==> config.mk <==
export PLATFORM = ihp-sg13g2
export DESIGN_NAME = mem_write_buffer_ctrl
export DESIGN_NICKNAME = d
export VERILOG_FILES = /design/src/rtl/mem_write_buffer_ctrl.sv
export SDC_FILE = /design/constraint.sdc
export NUM_CORES = 1
export LEC_CHECK = 0
export BUFFER_PORTS_ARGS = -buffer_cell sg13g2_buf_2
export CAP_MARGIN = 20
export CORE_UTILIZATION = 35
export CTS_CLUSTER_SIZE = 5
export DETAILED_ROUTE_END_ITERATION = 7
export SLEW_MARGIN = 20
export SYNTH_ARGS = -nofsm -noshare
export SYNTH_HDL_FRONTEND = slang
export SYNTH_SLANG_ARGS = --single-unit
==> constraint.sdc <==
create_clock -name clock -period 2.2 [get_ports clock]
set_input_delay 0.22 -clock clock [delete_from_list [all_inputs] [get_ports clock]]
set_output_delay 0.22 -clock clock [all_outputs]
set_load 0.005 [all_outputs]
==> src/rtl/mem_write_buffer_ctrl.sv <==
// Posted-store write buffer plus load sequencer in front of memoria_compartilhada.
// Latency: a store drains one cycle after it is buffered; a load returns cpu_rvalid RD_LAT+1 cycles after accept.
// Backpressure: stores stall while the buffer is full; loads stall until the buffer and the last write pulse have cleared.
//
// Ports:
//   clock, reset                      rising-edge clock, asynchronous active-high reset
//   cpu_req/cpu_we/cpu_addr/cpu_wdata CPU request, held until cpu_ready
//   cpu_ready                         combinational accept for the current cycle
//   cpu_rvalid/cpu_rdata              one-cycle load return pulse; data held until the next return
//   mem_endereco/mem_indata           registered memory address / write data
//   mem_lerMem/mem_escMem             registered memory read / write enables
//   mem_output                        memory read data
//   wb_count                          occupied write-buffer entries
module mem_write_buffer_ctrl #(
    parameter int ADDR_W = 32,
    parameter int DATA_W = 32,
    parameter int DEPTH  = 4,
    parameter int RD_LAT = 1
) (
    input  logic                     clock,
    input  logic                     reset,
    input  logic                     cpu_req,
    input  logic                     cpu_we,
    input  logic [ADDR_W-1:0]        cpu_addr,
    input  logic [DATA_W-1:0]        cpu_wdata,
    output logic                     cpu_ready,
    output logic                     cpu_rvalid,
    output logic [DATA_W-1:0]        cpu_rdata,
    output logic [ADDR_W-1:0]        mem_endereco,
    output logic [DATA_W-1:0]        mem_indata,
    output logic                     mem_lerMem,
    output logic                     mem_escMem,
    input  logic [DATA_W-1:0]        mem_output,
    output logic [$clog2(DEPTH):0]   wb_count
);
    localparam int PTR_W = $clog2(DEPTH);
    localparam int CNT_W = PTR_W + 1;
    localparam int LAT_W = (RD_LAT > 1) ? $clog2(RD_LAT) : 1;
    localparam logic [CNT_W-1:0] FULL_CNT = CNT_W'(DEPTH);

    typedef enum logic [1:0] {
        IDLE    = 2'd0,
        RD_WAIT = 2'd1,
        RD_RESP = 2'd2
    } state_t;

    state_t              r_state;
    logic [ADDR_W-1:0]   r_fifo_addr [DEPTH];
    logic [DATA_W-1:0]   r_fifo_data [DEPTH];
    logic [PTR_W-1:0]    r_wr_ptr;
    logic [PTR_W-1:0]    r_rd_ptr;
    logic [CNT_W-1:0]    r_count;
    logic [LAT_W-1:0]    r_lat_cnt;
    logic [ADDR_W-1:0]   r_endereco;
    logic [DATA_W-1:0]   r_indata;
    logic [DATA_W-1:0]   r_rdata;
    logic                r_lerMem;
    logic                r_escMem;
    logic                r_rvalid;

    logic                w_push;
    logic                w_pop;
    logic                w_ld_acc;

    // Fullness is judged on the registered count, so a pop in the same cycle
    // never frees a slot early: a store into a full buffer always waits a cycle.
    assign w_push   = ~reset & cpu_req & cpu_we & (r_count < FULL_CNT);
    assign w_pop    = (r_state == IDLE) & (r_count != '0);
    // A load only starts once every earlier store has actually reached memory,
    // including the one whose write pulse is on the bus right now.
    assign w_ld_acc = ~reset & cpu_req & ~cpu_we & (r_state == IDLE) &
                      (r_count == '0) & ~r_escMem;

    assign cpu_ready    = w_push | w_ld_acc;
    assign cpu_rvalid   = r_rvalid;
    assign cpu_rdata    = r_rdata;
    assign mem_endereco = r_endereco;
    assign mem_indata   = r_indata;
    assign mem_lerMem   = r_lerMem;
    assign mem_escMem   = r_escMem;
    assign wb_count     = r_count;

    // Entry storage needs no reset: occupancy is tracked by the pointers/count.
    always_ff @(posedge clock) begin
        if (w_push) begin
            r_fifo_addr[r_wr_ptr] <= cpu_addr;
            r_fifo_data[r_wr_ptr] <= cpu_wdata;
        end
    end

    always_ff @(posedge clock or posedge reset) begin
        if (reset) begin
            r_state    <= IDLE;
            r_wr_ptr   <= '0;
            r_rd_ptr   <= '0;
            r_count    <= '0;
            r_lat_cnt  <= '0;
            r_endereco <= '0;
            r_indata   <= '0;
            r_rdata    <= '0;
            r_lerMem   <= 1'b0;
            r_escMem   <= 1'b0;
            r_rvalid   <= 1'b0;
        end else begin
            if (w_push) r_wr_ptr <= r_wr_ptr + PTR_W'(1);
            if (w_pop)  r_rd_ptr <= r_rd_ptr + PTR_W'(1);
            case ({w_push, w_pop})
                2'b10:   r_count <= r_count + CNT_W'(1);
                2'b01:   r_count <= r_count - CNT_W'(1);
                default: r_count <= r_count;
            endcase

            r_escMem <= 1'b0;
            r_rvalid <= 1'b0;

            case (r_state)
                IDLE: begin
                    if (w_pop) begin
                        r_endereco <= r_fifo_addr[r_rd_ptr];
                        r_indata   <= r_fifo_data[r_rd_ptr];
                        r_escMem   <= 1'b1;
                    end else if (w_ld_acc) begin
                        r_endereco <= cpu_addr;
                        r_lerMem   <= 1'b1;
                        r_lat_cnt  <= LAT_W'(RD_LAT - 1);
                        r_state    <= RD_WAIT;
                    end
                end
                RD_WAIT: begin
                    if (r_lat_cnt == '0) begin
                        r_lerMem <= 1'b0;
                        r_rdata  <= mem_output;
                        r_rvalid <= 1'b1;
                        r_state  <= RD_RESP;
                    end else begin
                        r_lat_cnt <= r_lat_cnt - LAT_W'(1);
                    end
                end
                RD_RESP: r_state <= IDLE;
                default: r_state <= IDLE;
            endcase
        end
    end
endmodule
==> ihp-sg13g2_excerpts/config.mk <==
# Some lines of ihp-sg13g2/config.mk
# The design's config.mk overrides what is set with ?=.
export DONT_USE_CELLS += \
sg13g2_lgcp_1 \
sg13g2_sighold \
sg13g2_slgcp_1 \
sg13g2_dfrbp_2
export CORE_MARGIN ?= 17.5
export PLACE_DENSITY ?= 0.65
export MIN_ROUTING_LAYER    ?= Metal2
export MAX_ROUTING_LAYER    ?= Metal5
==> ihp-sg13g2_excerpts/tech.lef <==
# Some lines of ihp-sg13g2/lef/sg13g2_tech.lef
LAYER Metal1
  TYPE ROUTING ;
  DIRECTION HORIZONTAL ;
  PITCH 0.42 ;
  WIDTH 0.16 ;
END Metal1
LAYER Metal2
  TYPE ROUTING ;
  DIRECTION VERTICAL ;
  PITCH 0.48 ;
  WIDTH 0.20 ;
END Metal2
LAYER Metal3
  TYPE ROUTING ;
  DIRECTION HORIZONTAL ;
  PITCH 0.42 ;
  WIDTH 0.20 ;
END Metal3
LAYER Metal4
  TYPE ROUTING ;
  DIRECTION VERTICAL ;
  PITCH 0.48 ;
  WIDTH 0.20 ;
END Metal4
LAYER Metal5
  TYPE ROUTING ;
  DIRECTION HORIZONTAL ;
  PITCH 0.42 ;
  WIDTH 0.20 ;
END Metal5
# Some lines of ihp-sg13g2/lef/sg13g2_stdcell.lef
SITE CoreSite
  CLASS CORE ;
  SIZE 0.48 BY 3.78 ;
END CoreSite
==> ihp-sg13g2_excerpts/setRC.tcl <==
# Some lines of ihp-sg13g2/setRC.tcl
# Resistance in kohm and capacitance in pF, per um of wire. Final timing uses extracted values instead.
set_layer_rc -layer Metal2 -resistance 2.53519E-03 -capacitance 1.69121E-04
set_layer_rc -layer Metal3 -resistance 1.54329E-03 -capacitance 1.82832E-04
set_layer_rc -layer Metal4 -resistance 6.31424E-04 -capacitance 1.66454E-04
set_layer_rc -layer Metal5 -resistance 6.84051E-04 -capacitance 8.57431E-05
set_wire_rc -signal -resistance 2.07259E-03 -capacitance 1.73072E-04
set_wire_rc -clock -resistance 2.48603E-03 -capacitance 1.44812E-04
==> ihp-sg13g2_excerpts/cells.lib <==
/* An excerpt, not the whole library; the values are those that the flow read. It holds, for a
   selection of cell families, the type with the most total area after synthesis. Some cells of the
   worst setup path after synthesis are included. Some of that path's arcs have their delay table,
   in full. Everything else is left out. */
/* ihp-sg13g2/lib/sg13g2_stdcell_typ_1p20V_25C.lib */
library (sg13g2_stdcell_typ_1p20V_25C) {
  delay_model : table_lookup;
  capacitive_load_unit (1,pf);
  leakage_power_unit : "1pW";
  time_unit : "1ns";
  voltage_unit : "1V";
  nom_temperature : 25;
  nom_voltage : 1.2;
  operating_conditions (sg13g2_stdcell_typ_1p20V_25C) {
    process : 1;
    temperature : 25;
    voltage : 1.2;
  }
  lu_table_template (TIMING_DELAY_7x7ds1) {
    variable_1 : input_net_transition;
    variable_2 : total_output_net_capacitance;
  }
  cell (sg13g2_a22oi_1) {
    area : 10.8486;
    cell_leakage_power : 138.865;
    pin (Y) {
      direction : "output";
      function : "!((A1*A2)+(B1*B2))";
    }
    pin (A1) {
      direction : "input";
      capacitance : 0.00310361;
    }
    pin (A2) {
      direction : "input";
      capacitance : 0.00309569;
    }
    pin (B1) {
      direction : "input";
      capacitance : 0.00303787;
    }
    pin (B2) {
      direction : "input";
      capacitance : 0.00301539;
    }
  }
  cell (sg13g2_buf_8) {
    area : 23.5872;
    cell_leakage_power : 692.69;
    pin (X) {
      direction : "output";
      function : "A";
      timing () {
        related_pin : "A";
        timing_sense : positive_unate;
        timing_type : combinational;
        cell_rise (TIMING_DELAY_7x7ds1) {
          index_1 ("0.0186, 0.0966, 0.174, 0.3294, 0.6408, 1.263, 2.5074");
          index_2 ("0.001, 0.1872, 0.312, 0.5184, 0.864, 1.44, 2.4");
          values ( \
            "0.0558704, 0.128711, 0.172578, 0.244419, 0.365035, 0.565099, 0.898737", \
            "0.0936785, 0.167695, 0.211413, 0.283443, 0.403843, 0.604508, 0.938082", \
            "0.118276, 0.194256, 0.23788, 0.309986, 0.430223, 0.630608, 0.964049", \
            "0.153844, 0.234287, 0.277558, 0.348997, 0.468887, 0.668695, 1.00243", \
            "0.202884, 0.292883, 0.335451, 0.406911, 0.526009, 0.725633, 1.05896", \
            "0.269509, 0.377137, 0.419155, 0.489546, 0.608051, 0.806617, 1.13888", \
            "0.359444, 0.487487, 0.536873, 0.606497, 0.725066, 0.923544, 1.25452" \
          );
        }
      }
    }
    pin (A) {
      direction : "input";
      capacitance : 0.00856578;
    }
  }
  cell (sg13g2_dfrbpq_1) {
    area : 48.9888;
    cell_leakage_power : 510.516;
    pin (Q) {
      direction : "output";
      function : "IQ";
    }
    pin (CLK) {
      direction : "input";
      capacitance : 0.00276968;
    }
    pin (D) {
      direction : "input";
      capacitance : 0.00141962;
    }
    pin (RESET_B) {
      direction : "input";
      capacitance : 0.00508666;
    }
    ff (IQ,IQN) {
      clear : "RESET_B'";
      clocked_on : "CLK";
      next_state : "D";
    }
  }
  cell (sg13g2_mux2_1) {
    area : 18.144;
    cell_leakage_power : 246.339;
    pin (X) {
      direction : "output";
      function : "(!S*A0)+(S*A1)";
    }
    pin (A0) {
      direction : "input";
      capacitance : 0.00278055;
    }
    pin (A1) {
      direction : "input";
      capacitance : 0.00288461;
    }
    pin (S) {
      direction : "input";
      capacitance : 0.00505031;
    }
  }
  cell (sg13g2_or2_2) {
    area : 10.8864;
    pin (X) {
      direction : "output";
      function : "(A+B)";
      timing () {
        related_pin : "B";
        timing_sense : positive_unate;
        timing_type : combinational;
        cell_rise (TIMING_DELAY_7x7ds1) {
          index_1 ("0.0186, 0.0966, 0.174, 0.3294, 0.6408, 1.263, 2.5074");
          index_2 ("0.001, 0.0468, 0.078, 0.1296, 0.216, 0.36, 0.6");
          values ( \
            "0.0626715, 0.1338, 0.177295, 0.24904, 0.368722, 0.567835, 0.899412", \
            "0.102294, 0.174421, 0.217997, 0.289539, 0.409291, 0.608758, 0.940426", \
            "0.128469, 0.202712, 0.246251, 0.317728, 0.437265, 0.636586, 0.968487", \
            "0.166148, 0.244875, 0.288163, 0.35927, 0.478811, 0.677432, 1.00973", \
            "0.21982, 0.308226, 0.351085, 0.421953, 0.540317, 0.738432, 1.06952", \
            "0.290498, 0.394394, 0.438214, 0.50821, 0.628203, 0.825415, 1.15604", \
            "0.379081, 0.509252, 0.558452, 0.630701, 0.748118, 0.945898, 1.27516" \
          );
        }
      }
    }
    pin (A) {
      direction : "input";
      capacitance : 0.00245609;
    }
    pin (B) {
      direction : "input";
      capacitance : 0.00228363;
    }
  }
}
==> Yosys cells after proc, flatten, opt, wreduce, memory -nomap -nowiden <==
Memories as Yosys holds them, arrays and structs flattened. A register that Yosys moved wholly into a read port is not among the register bits.
Index checks and enable logic that the tools add are counted.
{ "classes": {"n_mux": 21, "eq_ne": 6, "magnitude_cmp": 1, "bitwise": 13, "n_reduce_logical": 12, "add_sub_neg": 5} }
{ "op_table": {"columns": ["cell", "n"], "rows": [
  ["two-way mux 32 bit", 2],
  ["two-way mux 1 bit", 12],
  ["AND 1 bit", 8],
  ["two-way mux 2 bit", 3],
  ["!= test 2 bit (second input constant)", 3],
  ["case mux 3 bit (2 select lines)", 1],
  ["AND reduction 2 bit", 3],
  ["AND reduction 3 bit", 2],
  ["nonzero test 2 bit", 3],
  ["adder 2 x 1 -> 2 bit (second input constant)", 2],
  ["equality test 2 x 1 -> 1 bit (second input constant)", 2],
  ["inverter 1 bit", 4],
  ["case mux 1 bit (2 select lines)", 2],
  ["case mux 2 bit (2 select lines)", 1],
  ["AND reduction 4 bit", 1],
  ["adder 3 x 1 -> 3 bit (second input constant)", 1],
  ["zero test 3 bit", 1],
  ["< comparator 3 bit (second input constant)", 1],
  ["nonzero test 3 bit", 1],
  ["subtractor 3 x 1 -> 3 bit (second input constant)", 1],
  ["equality test 2 bit (second input constant)", 1],
  ["zero test 2 bit", 1],
  ["OR 1 bit", 1],
  ["subtractor 1 bit (second input constant)", 1]
]} }
{ "word_totals": {"inputBits": 100, "ff_bits": 77, "n_memories": 2, "out_inout_bits": 103, "wordCells": 70, "mem_bits_rw": 256} }
{ "mem_list": {"columns": ["name", "words", "width", "rd", "rd_clocked_by_memory_dff", "wr", "line", "source"], "rows": [
  ["r_fifo_addr", 4, 32, 1, 0, 1, "48", "logic [ADDR_W-1:0] r_fifo_addr [DEPTH];"],
  ["r_fifo_data", 4, 32, 1, 1, 1, "49", "logic [DATA_W-1:0] r_fifo_data [DEPTH];"]
]} }

==> Longest topological paths before layout <==
{ "depth": {"ltp_word": 9, "ltp_mapped": 9, "mapped_depth_nobuf": 5} }

==> Worst setup path before layout <==
OpenSTA, ideal clock, no wires.
{ "synth_path": {"path_kind": "register to register", "startpoint": "register r_count[1], in the netlist wb_count[1]", "endpoint": "register r_endereco[0], in the netlist mem_endereco[0]", "t_arrival_ns": 0.998, "path_slack_ns": 1.080, "required_ns": 2.078, "path_stages_with_launch": 9, "cell_sequence": "dfrbpq_1 -> buf_8 -> or3_1 -> nor4_2 -> buf_8 -> or2_2 -> buf_8 -> buf_16 -> o21ai_1"} }
{ "synth_via": {"elab_chain_len": 5} }
{ "synth_lines": {"columns": ["element", "line", "source"], "rows": [
  ["start, declared", "52", "logic [CNT_W-1:0] r_count;"],
  ["start signal, assigned", "108", "2'b10: r_count <= r_count + CNT_W'(1);"],
  ["start signal, assigned", "109", "2'b01: r_count <= r_count - CNT_W'(1);"],
  ["start signal, assigned", "110", "default: r_count <= r_count;"],
  ["zero test 3 bit", "72", "(r_count == '0) & ~r_escMem;"],
  ["AND 1 bit", "71", "assign w_ld_acc = ~reset & cpu_req & ~cpu_we & (r_state == IDLE) &"],
  ["AND 1 bit", "72", null],
  ["nonzero test 2 bit (no line)", null, null],
  ["AND reduction 2 bit (no line)", null, null],
  ["end signal, assigned", "119", "r_endereco <= r_fifo_addr[r_rd_ptr];"],
  ["end signal, assigned", "123", "r_endereco <= cpu_addr;"],
  ["end, declared", "54", "logic [ADDR_W-1:0] r_endereco;"]
]} }
Parallel ways exist; a longest one is shown, timed or not.
A chain may end at the register's enable or synchronous reset.

==> Worst setup path in the final report <==
{ "layout_path": {"startpoint": "register r_count[2], in the netlist wb_count[2]", "endpoint": "memory r_fifo_data[1][12]"} }
{ "layout_via": {"elab_chain_len": 4} }
{ "layout_lines": {"columns": ["element", "line", "source"], "rows": [
  ["< comparator 3 bit", "67", "assign w_push = ~reset & cpu_req & cpu_we & (r_count < FULL_CNT);"],
  ["AND 1 bit", "67", null],
  ["two-way mux 1 bit", "85", "if (w_push) begin"],
  ["two-way mux 1 bit (implied by the code)", "87", "r_fifo_data[r_wr_ptr] <= cpu_wdata;"],
  ["end, declared", "49", null]
]} }
Every way passes these cells.

==> The excerpt's cells in the synthesized netlist <==
{ "synth_cell_usage": {"columns": ["cell_type", "n", "total_area_um2"], "rows": [
  ["dfrbpq_1", 364, 17831.9],
  ["mux2_1", 320, 5806.1],
  ["buf_8", 23, 542.5],
  ["a22oi_1", 32, 347.2],
  ["or2_2", 1, 10.9],
  ["other types (28)", 218, 3959.0],
  ["total", 958, 28497.6]
]} }

==> Worst setup path after synthesis, arc by arc <==
OpenSTA, ideal clock, no wires.
{ "synth_path_start": {"path_kind": "register to register", "launch_clock_arrival_ns": 0.0000} }
{ "synth_arcs": {"columns": ["cell_type", "arc", "edges", "input_transition_ns", "load_cap_pF", "cell_delay_ns", "t_out_ns"], "rows": [
  ["dfrbpq_1", "CLK->Q", "rise->fall", 0.0000, 0.0134, 0.1757, 0.1757],
  ["buf_8", "A->X", "fall->fall", 0.0501, 0.0193, 0.0845, 0.2602],
  ["or3_1", "A->X", "fall->fall", 0.0239, 0.0120, 0.1717, 0.4319],
  ["nor4_2", "B->Y", "fall->rise", 0.0613, 0.0087, 0.1667, 0.5986],
  ["buf_8", "A->X", "rise->rise", 0.1375, 0.0229, 0.1155, 0.7141],
  ["or2_2", "B->X", "rise->rise", 0.0305, 0.0087, 0.0807, 0.7948],
  ["buf_8", "A->X", "rise->rise", 0.0330, 0.0591, 0.0856, 0.8804],
  ["buf_16", "A->X", "rise->rise", 0.0430, 0.0353, 0.0746, 0.9550],
  ["o21ai_1", "A2->Y", "rise->fall", 0.0239, 0.0014, 0.0427, 0.9977]
]} }
{ "synth_path_end": {"t_arrival_ns": 0.9977, "required_ns": 2.0781, "path_slack_ns": 1.0804} }

==> metrics.md <==
| Metric | Value |
|---|---|
| Largest net degree at the start of global routing | `17` |
| CTS resizes | `0` |
| RSZ-0062 raised after global routing | `false` |
| Placed Cells | `1471` |
| Tightest Hold Check Type | `in2reg` |
| Worst-Skew Late Latency | `roughly 0.32 ns` |
| Vias in the first global route | `a little over 10000` |
| Slew at the pin closest to its max-slew limit | `0.392 ns` |
| Total Routing Usage GR | `roughly 6.6%` |
| Cell repeated most along the worst path | `buf_1` |
| Fmax | `618 MHz` |
| Core area | `80700 um2` |
| Grt ovf | `0` |
| Crit path time final | `approximately 1.6 ns` |
| Share of layout cells above drive strength 1 | `21.5%` |
| Die W | `320 um` |
| Num Clock Sinks | `364` |
| Detailed Route Iter0 Violations | `279` |
| Max incr delay on CP | `0.26 ns` |
| Clock Path Buffers | `3` |
| Detailed Place HPWL | `38700 um` |
| Arr. time, crit path | `1.81 ns` |
| Sequential Area | `17800 um2` |
| Violated checks | `max-fanout violations` |
| VDD IR-drop max | `6.92 mV` |
| Status | `finished with violations` |
| Startpoint types | `register` |
| Clock root cell | `buf_16` |
| FILL cells | `4422` |
| Critical-path cell list | `buf_1, or4_1, nor2_1, buf_8, buf_2, buf_1, mux2_1` |
| Cells after Synth | `approximately 960` |
| DRC viols | `0` |
| Top Ports | `203` |
| Via count | `9000` |
| Synth Flop Type | `dfrbpq_1` |
| Vias per cell | `5.74` |
| Post-synthesis cell type count | `33` |
| Top-count cell post-synth | `dfrbpq_1` |
| Initial antenna violation count | `0` |
| Setup violations, final | `0` |
| Seq cells post-synth | `around 360` |
| RD Place Congestion | `0.508` |
| Pins Over Slew Limit | `0` |
| Per-cell routed wire length | `around 33 um` |
| Antenna-violating nets left | `0` |
| TritonCTS buffer count | `90` |
| Initial Utilization | `35.3%` |
| Post-synth top area cell | `dfrbpq_1` |
| Non-filler cells, final | `1569` |
| Normalized max-slew margin | `84.4%` |
| Worst-path cell with the longest stage delay | `or4_1` |
| Setup CP Type | `reg2reg` |
| Synth Area per Inst | `between 20 and 30 um2` |
| Worst Path Required | `2.39 ns` |
| Tapcell Cnt | `0` |
| Row cnt | `75` |
| Max-fanout violation count | `1` |
| Synth area leaders | `dfrbpq_1 (63%), mux2_1 (20%), mux4_1 (8.6%)` |
| H-tree levels | `4` |
| Nets@finish | `1663` |
| ANT cells | `0` |
| Hold Vio Cnt, Final | `0` |
| Post-Route WL | `about 52000 um` |
| Share of the synthesized area in the top cell type | `62.6%` |
| Number of hold buffers added after cts | `0` |
| Fin area | `36500 um2` |
| TNS Setup | `0 ns` |
| Post-CTS Setup Inserts | `0` |
| Post-Place Setup Slack | `0.486 ns` |
| Die Height | `~320 um` |
| Placed cell area | `32100 um2` |
| Post-synth top cells | `dfrbpq_1 (364), mux2_1 (320), mux4_1 (64), inv_1 (36), o21ai_1 (34)` |
| Global-route wire length before repair | `78200 um` |
| Layout area overhead | `28.2%` |
| PD cells | `807 nW/um2` |
| Seq/Total Area, Yosys | `62.6%` |
| Static Leak | `3080 nW` |
| Tcrit/Tclk final | `73.6%` |
| Critical-path maximum fanout | `8` |
| CP Capture Type | `register` |
| Drt pass-1 iters | `4` |
| CTS tree | `done` |
| Post-synthesis cell area | `28500 um2` |
| Clock Skew | `approximately 0.010 ns` |
| Final WS setup | `around 0.58 ns` |
| Clock slew seen by the registers of the worst setup and hold paths | `approximately 0.02 ns` |
| Area of the multi-input gates | `around 9300 um2` |
| Total die area | `103000 um2` |
| Max-cap violations | `0` |
| IO Port Bufs | `202` |
| YS warnings | `1` |
cells in the final DEF (no fill, tap or decap), types with 2 or more instances in the layout:
master / synthesis / routed
dfrbpq_1: 364 / 364
mux2_1: 320 / 320
tiehi: 1 / 256
buf_2: 15 / 223
buf_16: 3 / 97
buf_1: 9 / 91
mux4_1: 64 / 64
inv_1: 36 / 36
o21ai_1: 34 / 34
a22oi_1: 32 / 32
nor2_1: 6 / 6
xnor2_1: 6 / 6
buf_8: 23 / 6
nor3_1: 4 / 4
buf_4: 16 / 4
nand2_1: 3 / 3
inv_2: 1 / 2
or3_1: 2 / 2
or4_1: 2 / 2
nand4_1: 2 / 2
nor2b_1: 2 / 2
a21oi_1: 2 / 2
critical path: cells and delay by family, from the launching register on:
| kind | cells | cell delay (ns) |
|---|---|---|
| multiplexers | 1 | 0.22 |
| buffers and inverters | 4 | 0.65 |
| flip-flops | 1 | 0.20 |
| AND/OR/NAND/NOR | 2 | 0.42 |
power breakdown:
group | switching [mW] | total [mW] | internal, mW
registers | 1.08 | 14.5 | 13.4
logic | 2.27 | 6.12 | 3.85
clock network | 2.45 | 8.83 | 6.38
total | 5.79 | 29.5 | 23.7
routing by layer:
| layer | GRT usage, % | share of wire, % | wire (um) |
|---|---|---|---|
| Metal3 | 12.1 | 51 | 26200 |
| Metal5 | 0 | 0 | 0 |
| Metal4 | 0 | 0.84 | 432 |
| Metal2 | 14.6 | 48 | 25000 |
state kept, by name (all words and copies together) (netlist names):
signal / count
r_fifo_addr: 128
r_fifo_data: 128
cpu_rdata: 32
mem_endereco: 32
mem_indata: 32
wb_count: 3
r_rd_ptr: 2
r_state: 2
r_wr_ptr: 2
cpu_rvalid: 1
mem_escMem: 1
mem_lerMem: 1
cells by family after synthesis:
kind of cell    after synthesis  synth area share, %
compound gates               69                 2.41
mux                         384                 28.9
flops                       364                 62.6
simple gates                 31                 1.14
other cells                   1               0.0255
xor+xnor                      6                0.306
buf+inv                     103                 4.62
per-stage QoR:
stage                     utilization [%]  hold WS [ns]  total power [mW]
after floorplan                         -         0.250              18.9
after global placement               39.8         0.273              20.6
after detailed placement             39.8         0.285              20.8
after CTS                            45.3        0.0466              29.7
after global routing                 45.3        0.0272              30.7
final                                45.3        0.0918              29.5
cell type report:
class	instances	area share (%)
Multi-Input combinational cell	490	25.6
Clock inverter	1	0.0149
Sequential cell	364	48.8
Inverter	37	0.561
Timing Repair Buffer	324	7.89
Clock buffer	97	12.0
Tie cell	256	5.09
worst paths after layout:
kind / end / depth (start not counted) / slack, ns / from
min in group asynchronous: cpu_rdata[21] / 3 / 0.35 / reset
setup reg to reg: r_fifo_data[1][12] / 7 / 0.58 / wb_count[2]
hold / removal: cpu_rdata[3] / 2 / 0.09 / mem_output[3]
max in group asynchronous: cpu_rdata[7] / 5 / 1.30 / reset
hold reg to reg: r_state[1] / 1 / 0.29 / r_state[1]
setup / recovery: r_fifo_data[1][12] / 7 / 0.58 / wb_count[2]
Power figures use the tool's default switching activity.
